--- src/rtl/uart_rx_fifo.sv ---
// Receive-side FIFO between the UART receiver and register block: tagged byte/BREAK entries,
// show-ahead head, sticky overrun with saturating drop count. Optional level IRQ: UART_RX_FIFO_IRQ_EN.
module uart_rx_fifo #(
  parameter int DEPTH = 8,
  parameter int WIDTH = 8
) (
  input  logic                       g_clk,
  input  logic                       g_resetn,
  output logic                       g_clk_req,
  input  logic                       rx_valid,
  input  logic [WIDTH-1:0]           rx_data,
  input  logic                       rx_break,
  input  logic                       pop,
  output logic                       out_valid,
  output logic [WIDTH-1:0]           out_data,
  output logic                       out_break,
  output logic [$clog2(DEPTH):0]     level,
  output logic                       full,
  output logic                       overrun,
  output logic [7:0]                 ovr_count,
`ifdef UART_RX_FIFO_IRQ_EN
  input  logic [$clog2(DEPTH):0]     irq_thresh,
  output logic                       irq,
`endif
  input  logic                       clr_overrun
);

  localparam int AW = $clog2(DEPTH);
  localparam int PW = AW + 1;

  logic [WIDTH:0]  mem [DEPTH];
  logic [PW-1:0]   wr_ptr;
  logic [PW-1:0]   rd_ptr;
  logic [WIDTH:0]  head;
  logic [WIDTH:0]  entry;
  logic            push_req;
  logic            do_pop;
  logic            do_push;
  logic            drop;

  always_comb begin
    level     = wr_ptr - rd_ptr;
    out_valid = (level != '0);
    full      = (level == PW'(DEPTH));
    head      = mem[rd_ptr[AW-1:0]];
    out_data  = out_valid ? head[WIDTH-1:0] : '0;
    out_break = out_valid & head[WIDTH];
    push_req  = rx_valid | rx_break;
    do_pop    = pop & out_valid;
    // A simultaneous pop frees the slot, so a push at full is still accepted.
    do_push   = push_req & (~full | do_pop);
    drop      = push_req & full & ~do_pop;
    entry     = {rx_break, (rx_valid ? rx_data : {WIDTH{1'b0}})};
  end

  always_ff @(posedge g_clk) begin
    if (do_push) mem[wr_ptr[AW-1:0]] <= entry;
  end

  always_ff @(posedge g_clk) begin
    if (!g_resetn) begin
      wr_ptr    <= '0;
      rd_ptr    <= '0;
      overrun   <= 1'b0;
      ovr_count <= '0;
    end else begin
      if (do_push) wr_ptr <= wr_ptr + 1'b1;
      if (do_pop)  rd_ptr <= rd_ptr + 1'b1;
      // A drop in the same cycle as a clear wins and restarts the count at one.
      if (drop) begin
        overrun <= 1'b1;
        if (clr_overrun)            ovr_count <= 8'd1;
        else if (ovr_count != '1)   ovr_count <= ovr_count + 8'd1;
      end else if (clr_overrun) begin
        overrun   <= 1'b0;
        ovr_count <= '0;
      end
    end
  end

`ifdef UART_RX_FIFO_IRQ_EN
  always_ff @(posedge g_clk) begin
    if (!g_resetn) irq <= 1'b0;
    else           irq <= (irq_thresh != '0) && (level >= irq_thresh);
  end

  assign g_clk_req = out_valid | rx_valid | rx_break | clr_overrun | irq;
`else
  assign g_clk_req = out_valid | rx_valid | rx_break | clr_overrun;
`endif

endmodule

--- config.mk ---
export PLATFORM = asap7
export DESIGN_NAME = uart_rx_fifo
export DESIGN_NICKNAME = d
export VERILOG_FILES = /design/src/rtl/uart_rx_fifo.sv
export SDC_FILE = /design/constraint.sdc
export NUM_CORES = 1
export LEC_CHECK = 0
export ABC_CLOCK_PERIOD_IN_PS = 370
export BUFFER_PORTS_ARGS = -buffer_cell BUFx3_ASAP7_75t_R
export CAP_MARGIN = 20
export CORE_ASPECT_RATIO = 1.1
export CORE_MARGIN = 1.5
export CORE_UTILIZATION = 55
export CORNER = TC
export DETAILED_ROUTE_END_ITERATION = 8
export MAX_ROUTING_LAYER = M5
export PLACE_DENSITY = 0.82
export SLEW_MARGIN = 25
export SYNTH_ARGS = -nofsm -noshare
export SYNTH_HDL_FRONTEND = slang
export SYNTH_SLANG_ARGS = --single-unit
--- constraint.sdc ---
# times in ps, capacitances in fF
create_clock -name g_clk -period 370 [get_ports g_clk]
set_input_delay 0 -clock g_clk [delete_from_list [all_inputs] [get_ports g_clk]]
set_output_delay 0 -clock g_clk [all_outputs]
set_load 1 [all_outputs]
==> flow_metrics.tcl, run 1 <==
set metrics [dict create \
    wl_per_cell_um 1.919 \
    htreeDepth 3 \
    peakVddDrop_mv 9.721 \
    yosysMostFrequentCell "DFFHQNx1" \
    dr_total_vias 5078 \
    rows 43 \
    antenna_left 0 \
    synth_nets 566 \
    ys_seq_area_frac 0.3800 \
    dr.first_iter.drc_count 86 \
    critPathKind "reg -> out" \
    period_share 0.9939 \
    setup_viol 0 \
    num_io_pins 39 \
    route.detailed.drc 0 \
    max_stage_delay_ps 61 \
    worstSetupEndpointType "output pin" \
    worstSkewPairLatency_ps 64 \
    powerDensity_nw_per_um2 14600 \
    cts_buffers 9 \
    cp.buffers_inverters 5 \
    wl_um 1376 \
    fin_ws_ps 2.269 \
    total_power_mw 1.174 \
    initial_core_util 0.5658 \
    dr.pass1.iters 3 \
    syn_to_final_growth_pct 13.84 \
    ys_warn_count 1 \
    nets 643 \
    yosys.area.top_type "DFFHQNx1" \
    regArea_sq_um 26.86 \
    status "finished, final reports clean" \
    globalplace.congestion 0.5775 \
    drive_gt1_frac 0.3487 \
    diodes 0 \
    cp_slowest_cell "DFFHQNx1" \
    grt_max_degree 25 \
    syn_avg_cell_area_sq_um 0.1281 \
    clock_path_buffers 2 \
    finish.utilization 0.6442 \
    cp_top_family "buffers and inverters" \
    hold_class "in -> reg" \
    grt_pass1_wl_um 2202 \
    timing.slew.headroom 0.6496 \
    ys_seq_elements 92 \
    switchingPower_mw 0.3709 \
    grt_pass1_vias 4662 \
    crit_fanout 5 \
    clk_pin_slew_worst_paths_ps 26 \
    combinationalPowerShare 0.381 \
    rsz0062_at_grt "yes" \
    p_sw_frac 0.3160 \
    portBuffers 38 \
    skew_ps 4.030 \
    hold_violations 0 \
    synth_top_area_frac 0.3800 \
    hpwlAfterDp_um 981.2 \
    synth_ff_type "DFFHQNx1" \
    fp.coreArea_sq_um 124.8 \
    cp-start-kind "register" \
    drv_cap 0 \
    cts_num_sinks 92 \
    clock.fmax_mhz 2719 \
    maxSlewViolCount 0 \
    nFillCells 595 \
    die-height_um 14.88 \
    tritoncts "built" \
    cp_data_required_time_ps 370 \
    pwr-share-seq 0.464 \
    p_leak_nw 72.04 \
    synthArstFlopShare 0 \
    synth_top_cells_by_area "DFFHQNx1, OR3x1, OA211x2" \
    viasPerCell 7.082 \
    tns_ps 0 \
    synth_cell_type_count 40 \
    ys_top_cells_by_count "DFFHQNx1, INVx1, OR3x1, AND3x1, NAND2x1" \
    worstPathArrival_ps 368 \
    grt-ovfl-total 0 \
    die_w_um 13.80 \
    synthCells 551 \
    tightestPinTransition_ps 112.1 \
    die_area_sq_um 205.4 \
    clockPowerShare 0.156 \
    globalRouteTotalUtil 0.1037 \
    post-place-ws_ps 7.640 \
    path_cells "BUFx6f, INVx8, FAx1, XNOR2x1, XNOR2x1, NOR2x1, OA21x2, INVx3, BUFx6f, AND3x1, BUFx3" \
    ctsRootBufferMaster "BUFx4" \
    multiInputGateArea_sq_um 37.22 \
    internal_power_mw 0.8027 \
    finalCriticalPeriod_ps 367.7 \
    syn_area_sq_um 70.60 \
]
-- metal layers --
layer	vias to the layer above	track usage	routed length [um]
M7	-	-	0
M4	26	0.01958	128
M3	259	0.1683	713
M1	2047	-	-
M5	0	0.01910	21
M2	2746	0.1781	513
M6	0	-	0
-- power groups by stage --
| stage | clock (mW) | sequential [mW] | combinational (mW) |
|---|---|---|---|
| after detailed placement | 0 | 0.559 | 0.417 |
| after global routing | 0.191 | 0.550 | 0.469 |
| after global placement | 0 | 0.557 | 0.411 |
| after floorplan | 0 | 0.550 | 0.343 |
| final | 0.183 | 0.544 | 0.447 |
| after CTS | 0.182 | 0.544 | 0.435 |
-- kinds of logic (layout without fill, tap and decap cells) --
logic type / Yosys count / count (layout) / synth area share
flops: 92 / 92 / 0.3800
buf+inv: 103 / 183 / 0.09438
compound gates: 142 / 142 / 0.2356
xor+xnor: 6 / 6 / 0.01404
fa+ha+maj: 1 / 1 / 0.002891
simple gates: 207 / 207 / 0.2730
-- flip-flops by register name, summed over array words and instances, names as in the netlist, named ones only --
register / count
ovr_count: 8
rd_ptr: 4
mem: 72
wr_ptr: 4
overrun: 1
-- area by class of cell --
type / instances / share of cell area
inverters: 64 / 0.03701
flip-flops and latches: 92 / 0.3342
well taps: 86 / 0.03120
repair buffers: 105 / 0.1123
clock buffers: 14 / 0.02213
multi-input cells: 356 / 0.4632
-- worst register-to-register path, stage delays in order, from the launching register on --
cell	delay [ps]
DFFHQNx1	62
INVx2	13
NAND2x1	17
FAx1	25
XNOR2x1	31
XNOR2x1	29
OR3x2	50
OR3x1	38
BUFx3	29
AND4x1	23
BUFx2	20
AO21x2	25
-- per-stage QoR --
stage               hold WS (ps)  std cells  instance area, sq um
CTS                        2.448        713                 79.83
finish                     4.065        717                 80.37
floorplan                  5.385        551                 70.61
global route               1.238        717                 80.37
global placement           27.87        660                 75.00
detailed placement         28.43        660                 75.00
-- placed cells by master, fill, tap and decap left out, types with 2 or more instances in the layout --
cell type and instances:
AND4x1 8, BUFx3 64, AOI21x1 36, INVx1 59, OA31x2 3, NOR3x1 3
AO21x2 11, OR2x2 5, AND2x2 3, DFFHQNx1 90, OA21x2 9, BUFx4f 3
BUFx4 9, BUFx2 36, NOR2x1 8, OAI21x1 32, NAND2x2 6, BUFx6f 6
NAND2x1 49, OR4x1 5, OA211x2 42, DFFHQNx2 2, XNOR2x1 2, XNOR2x2 3
AND3x1 54, OR4x2 2, OR3x1 57, AO21x1 6, INVx2 3
-- worst paths after layout --
path	endpoint	slack (ps)	start	cells after the start
worst max register to register	mem[3][4]	5	rd_ptr[0]	11
worst min register to register	mem[7][0]	51	mem[7][0]	1
worst max-delay path	out_data[2]	2	wr_ptr[1]	11
worst min-delay path	mem[3][7]	4	rx_data[7]	5
-- repair_timing --
action / CTS / global route
cloned: 0 / 1
endpoints found under the setup margin: 10 / 37
pin swaps: 3 / 6
gates resized for setup: 4 / 5
setup buffers: 5 / 3
hold buffers: 35 / 0
endpoints found under the hold margin: 84 / 0
No activity file was read; power rests on OpenSTA's default activity.
==> run 2: changes to the inputs <==
--- a/config.mk
+++ b/config.mk
@@ -15,6 +15,7 @@
 export DETAILED_ROUTE_END_ITERATION = 8
 export MAX_ROUTING_LAYER = M5
 export PLACE_DENSITY = 0.82
+export RECOVER_POWER = 50
 export SLEW_MARGIN = 25
 export SYNTH_ARGS = -nofsm -noshare
 export SYNTH_HDL_FRONTEND = slang
==> run 2 against run 1 <==
Effect of this change:
- setup slack worse by 0.17 ps
- final cell count unchanged
- combinational power about the same
- utilization down 0.11 points
- first-iteration DRC count down 2.3%
- total power about the same
- worst hold slack unchanged
- non-clock buffer count unchanged
==> flow_metrics.tcl, run 2 (synthesized netlist as in run 1, its figures left out) <==
set metrics [dict create \
    nets 643 \
    timing.slew.headroom 0.6496 \
    largest_reg_flops 72 \
    die_area_sq_um 205.4 \
    r2r_slack_ps 5 \
    cp_top_family "buffers and inverters" \
    route.detailed.drc 0 \
    skew_ps 4.030 \
    num_io_pins 39 \
    wl_m3_um 714 \
    globalRouteTotalUtil 0.1037 \
    hpwlAfterDp_um 981.2 \
    syn_to_final_growth_pct 13.65 \
    status "finished, final reports clean" \
    whs_path_depth 5 \
    p_leak_nw 71.45 \
    grt_pass1_vias 4662 \
    finalNonFillerCells 717 \
    worstSkewPairLatency_ps 64 \
    globalplace.congestion 0.5775 \
    period_share 0.9943 \
    diodes 0 \
    clk_pin_slew_worst_paths_ps 26 \
    dp_cells 660 \
    critPathKind "reg -> out" \
    drv_cap 0 \
    portBuffers 38 \
    worstSetupEndpointType "output pin" \
    reg2reg_to "mem[3][4]" \
    cp-start-kind "register" \
    hold_violations 0 \
    clock_path_buffers 2 \
    cts_buffers 9 \
    crit_fanout 5 \
    die_w_um 13.80 \
    final_cell_mix "DFFHQNx1, INVx1, OR3x1" \
    wl_m4_um 127 \
    finalCriticalPeriod_ps 367.9 \
    r2r-start "rd_ptr[0]" \
    grt_pass1_wl_um 2202 \
    hold_start "rx_data[7]" \
    setup_viol 0 \
    htreeDepth 3 \
    rows 43 \
    grt_max_degree 25 \
    fp.coreArea_sq_um 124.8 \
    dr.pass1.iters 3 \
    worstPathArrival_ps 368 \
    path_cells "BUFx6f, INVx8, FAx1, XNOR2x1, XNOR2x1, NOR2x1, OA21x2, INVx3, BUFx6f, AND3x1, BUFx3" \
    cts_num_sinks 92 \
    max_stage_delay_ps 61 \
    wl_m2_um 513 \
    die-height_um 14.88 \
    clock.fmax_mhz 2718 \
    tritoncts "built" \
    wl_um 1378 \
    cp.buffers_inverters 5 \
    ctsRootBufferMaster "BUFx4" \
    maxSlewViolCount 0 \
    r2r_cells 11 \
    peakVddDrop_mv 9.721 \
    final_common_cell "DFFHQNx1" \
    hold_class "in -> reg" \
    dr_total_vias 5081 \
    wl_per_cell_um 1.922 \
    hold_end "mem[3][7]" \
    antenna_left 0 \
    tns_ps 0 \
    grt-ovfl-total 0 \
    tightestPinTransition_ps 112.1 \
    rsz0062_at_grt "yes" \
    dr.first_iter.drc_count 84 \
    powerDensity_nw_per_um2 14630 \
    initial_core_util 0.5658 \
    nFillCells 598 \
    viasPerCell 7.086 \
    cp_data_required_time_ps 370 \
    critPathLaunch "wr_ptr[1]" \
    drive_gt1_frac 0.3487 \
    cp_slowest_cell "DFFHQNx1" \
]
## run 2: changes by cell type in the layout (fill, tap and decap cells not counted)
cell   change
BUFx2      +9
BUFx3      -9
## run 2: layout make-up
| type | count | area (sq um) | share of cell area |
|---|---|---|---|
| inverters | 64 | 2.974 | 0.03707 |
| multi-input cells | 356 | 37.22 | 0.4639 |
| repair buffers | 105 | 8.894 | 0.1108 |
| well taps | 86 | 2.508 | 0.03126 |
| clock buffers | 14 | 1.779 | 0.02217 |
| flip-flops and latches | 92 | 26.86 | 0.3347 |
## run 2: report_power, final
| group | switching, mW | internal [mW] | total (mW) |
|---|---|---|---|
| clock | 0.0946 | 0.0882 | 0.183 |
| combinational | 0.200 | 0.247 | 0.447 |
| sequential | 0.0763 | 0.468 | 0.544 |
| total | 0.371 | 0.803 | 1.17 |
## run 2: metrics by stage
step | total power, mW | setup slack, ps | cell area (sq um) | hold slack [ps] | utilization
global route | 1.210 | -10.89 | 80.23 | 1.238 | 0.6431
CTS | 1.161 | 1.630 | 79.83 | 2.448 | 0.6398
global placement | 0.9677 | 14.68 | 75.00 | 27.87 | 0.6011
floorplan | 0.8927 | 3.480 | 70.61 | 5.385 | -
detailed placement | 0.9761 | 7.640 | 75.00 | 28.43 | 0.6011
finish | 1.174 | 2.099 | 80.23 | 4.065 | 0.6431
## run 2: tightest hold or removal path, stage by stage
cell and delay, ps:
BUFx2 15, BUFx3 17, BUFx2 18, AND4x1 15, AO21x2 20
## run 2: timing repair
action / in CTS / in global routing
resized for setup: 4 / 5
hold endpoints to repair: 84 / 0
hold buffers: 35 / 0
setup buffers: 5 / 3
pin swaps: 3 / 6
gates cloned: 0 / 1
setup endpoints to repair: 10 / 37
## run 2: worst max path at each step
| stage | to | slack, ps | cells past startpoint |
|---|---|---|---|
| after global placement | ovr_count[4] | 15 | 10 |
| after floorplan | mem[0][8] | 3 | 10 |
| after CTS | out_break | 2 | 11 |
| final | out_data[2] | 2 | 11 |
| after global routing | out_data[2] | -11 | 11 |
| after detailed placement | ovr_count[4] | 8 | 10 |
## run 2: per-layer routing
metal | GRT usage | up-vias | part of all wire
M7 | - | - | 0
M4 | 0.01958 | 26 | 0.092
M6 | - | 0 | 0
M2 | 0.1781 | 2747 | 0.37
M1 | - | 2047 | -
M3 | 0.1683 | 261 | 0.52
M5 | 0.01910 | 0 | 0.015
==> run 3: changes to the inputs <==
--- a/config.mk
+++ b/config.mk
@@ -14,7 +14,7 @@
 export CORNER = TC
 export DETAILED_ROUTE_END_ITERATION = 8
 export MAX_ROUTING_LAYER = M5
-export PLACE_DENSITY = 0.82
+export PLACE_DENSITY = 0.77
 export RECOVER_POWER = 50
 export SLEW_MARGIN = 25
 export SYNTH_ARGS = -nofsm -noshare
==> run 3 against run 2 <==
Effect of this change:
- sequential share of layout area barely moved
- critical path depth fell by 2
- sequential power barely moved
- die area did not move
- via count rose by 0.61%
- final area rose by 0.25%
- the run now ends with negative setup slack unresolved
- flip-flop and latch count did not move
- count of clock-buffer cells in the layout rose by 1
- register-to-register slack got worse by 8 ps
- non-clock buffer count fell by 6
- total power rose by 1.6%
- largest power group unchanged
- utilization rose by 0.16 points
==> flow_metrics.tcl, run 3 (synthesized netlist as in run 1, its figures left out) <==
set metrics [dict create \
    nFillCells 641 \
    hpwlAfterDp_um 1000 \
    multiInputGateArea_sq_um 37.37 \
    hold_violations 0 \
    diodes 0 \
    tightestPinTransition_ps 178.2 \
    grt_max_degree 73 \
    dr.pass1.iters 3 \
    grt_pass1_wl_um 2258 \
    grt-ovfl-total 0 \
    r2r_cells 9 \
    clock_path_buffers 2 \
    cts_buffers 9 \
    tritoncts "built" \
    die_w_um 13.80 \
    fp.coreArea_sq_um 124.8 \
    antenna_left 0 \
    wl_m3_um 744 \
    fin_area_sq_um 80.44 \
    dr.first_iter.drc_count 121 \
    p_leak_nw 71.49 \
    rows 43 \
    powerDensity_nw_per_um2 14830 \
    timing.slew.headroom 0.4432 \
    final_cell_mix "DFFHQNx1, INVx1, OR3x1" \
    clk_pin_slew_worst_paths_ps 26 \
    wl_m4_um 108 \
    setup_viol 3 \
    skew_ps 4.065 \
    worstPathArrival_ps 434 \
    nets 638 \
    portBuffers 38 \
    drive_gt1_frac 0.3487 \
    route.detailed.drc 0 \
    crit_fanout 12 \
    cts_num_sinks 92 \
    total_power_mw 1.193 \
    period_share 1.006 \
    violations "negative setup slack" \
    critPathKind "reg -> reg" \
    wl_m2_um 540 \
    wl_per_cell_um 1.987 \
    drv_cap 0 \
    maxSlewViolCount 0 \
    finalCriticalPeriod_ps 372.0 \
    globalplace.congestion 0.5993 \
    htreeDepth 3 \
    grt_pass1_vias 4694 \
    hold_class "in -> reg" \
    wl_um 1419 \
    cp-start-kind "register" \
    final_common_cell "DFFHQNx1" \
    peakVddDrop_mv 8.447 \
    post-place-ws_ps 8.844 \
    status "finished with violations" \
    cp_data_required_time_ps 432 \
    hold_end "mem[3][2]" \
    worstSetupEndpointType "register" \
    largest_reg_flops 72 \
    die_area_sq_um 205.4 \
    ctsRootBufferMaster "BUFx4" \
    r2r-start "wr_ptr[1]" \
    worstSkewPairLatency_ps 65 \
    reg2reg_to "mem[6][8]" \
    regArea_sq_um 26.89 \
    fin_ws_ps -2.040 \
    globalRouteTotalUtil 0.1074 \
    clock.fmax_mhz 2688 \
    num_io_pins 39 \
    syn_to_final_growth_pct 13.94 \
    finish.utilization 0.6447 \
    viasPerCell 7.160 \
    whs_path_depth 5 \
    place_area_sq_um 74.82 \
    r2r_slack_ps -2 \
    dr_total_vias 5112 \
    hold_start "rx_data[2]" \
    rsz0062_at_grt "yes" \
    die-height_um 14.88 \
    initial_core_util 0.5658 \
]
run 3: cell count changes in the layout (fill, tap and decap cells not counted):
cell      previous run  this run
NOR2x2               1         2
BUFx2               45        47
DFFHQNx2             2         4
INVx2                3         4
BUFx10               0         3
BUFx6f               6         9
BUFx4f               3         0
DFFHQNx1            90        88
BUFx3               55        45
run 3: cell type report:
type / count / share of cell area
Clock buffer: 15 / 0.02628
Tap cell: 86 / 0.03118
Timing Repair Buffer: 99 / 0.1060
Sequential cell: 92 / 0.3342
Clock inverter: 1 / 0.0009063
Inverter: 64 / 0.03680
Multi-Input combinational cell: 357 / 0.4646
run 3: critical path: stages (launching register included):
cell	delay, ps
DFFHQNx2	79
INVx8	14
FAx1	23
XNOR2x1	30
XNOR2x1	33
OR3x2	51
NOR3x2	23
BUFx2	47
NOR2x2	33
OA21x2	32
run 3: timing repair:
action / CTS / global route
gates cloned: 0 / 1
pin swaps: 3 / 7
hold buffers: 32 / 2
endpoints found under the setup margin: 12 / 51
gates resized for setup: 7 / 7
hold endpoints to repair: 81 / 2
setup buffers: 5 / 1
run 3: per-stage QoR:
stage                     setup TNS, ps  hold slack, ps  cells
after floorplan                       0           5.385    551
after global placement                0           28.51    658
after detailed placement              0           28.61    658
after CTS                        -1.264         0.08715    710
after global routing             -258.3          0.3328    714
final                            -2.373           2.106    714
run 3: worst max path at each step:
stage	to	slack (ps)	cells past startpoint	startpoint
after floorplan	mem[0][8]	3	10	rd_ptr[0]
after CTS	out_data[5]	-1	11	rd_ptr[0]
after detailed placement	ovr_count[4]	9	10	rd_ptr[0]
after global routing	out_break	-14	11	rd_ptr[0]
final	mem[6][8]	-2	9	wr_ptr[1]
after global placement	ovr_count[4]	13	10	rd_ptr[0]
run 3: metal layers:
metal  global-route usage  part of all wire
M2                 0.1868              0.38
M3                 0.1722              0.52
M4                0.01939             0.076
M5                0.02084             0.018
M6                      -                 0
M7                      -                 0
run 3: where the power goes:
group	switching, mW	internal (mW)	total, mW
Clock	0.0992	0.111	0.210
Combinational	0.199	0.242	0.441
Sequential	0.0733	0.468	0.541
Total	0.372	0.821	1.19
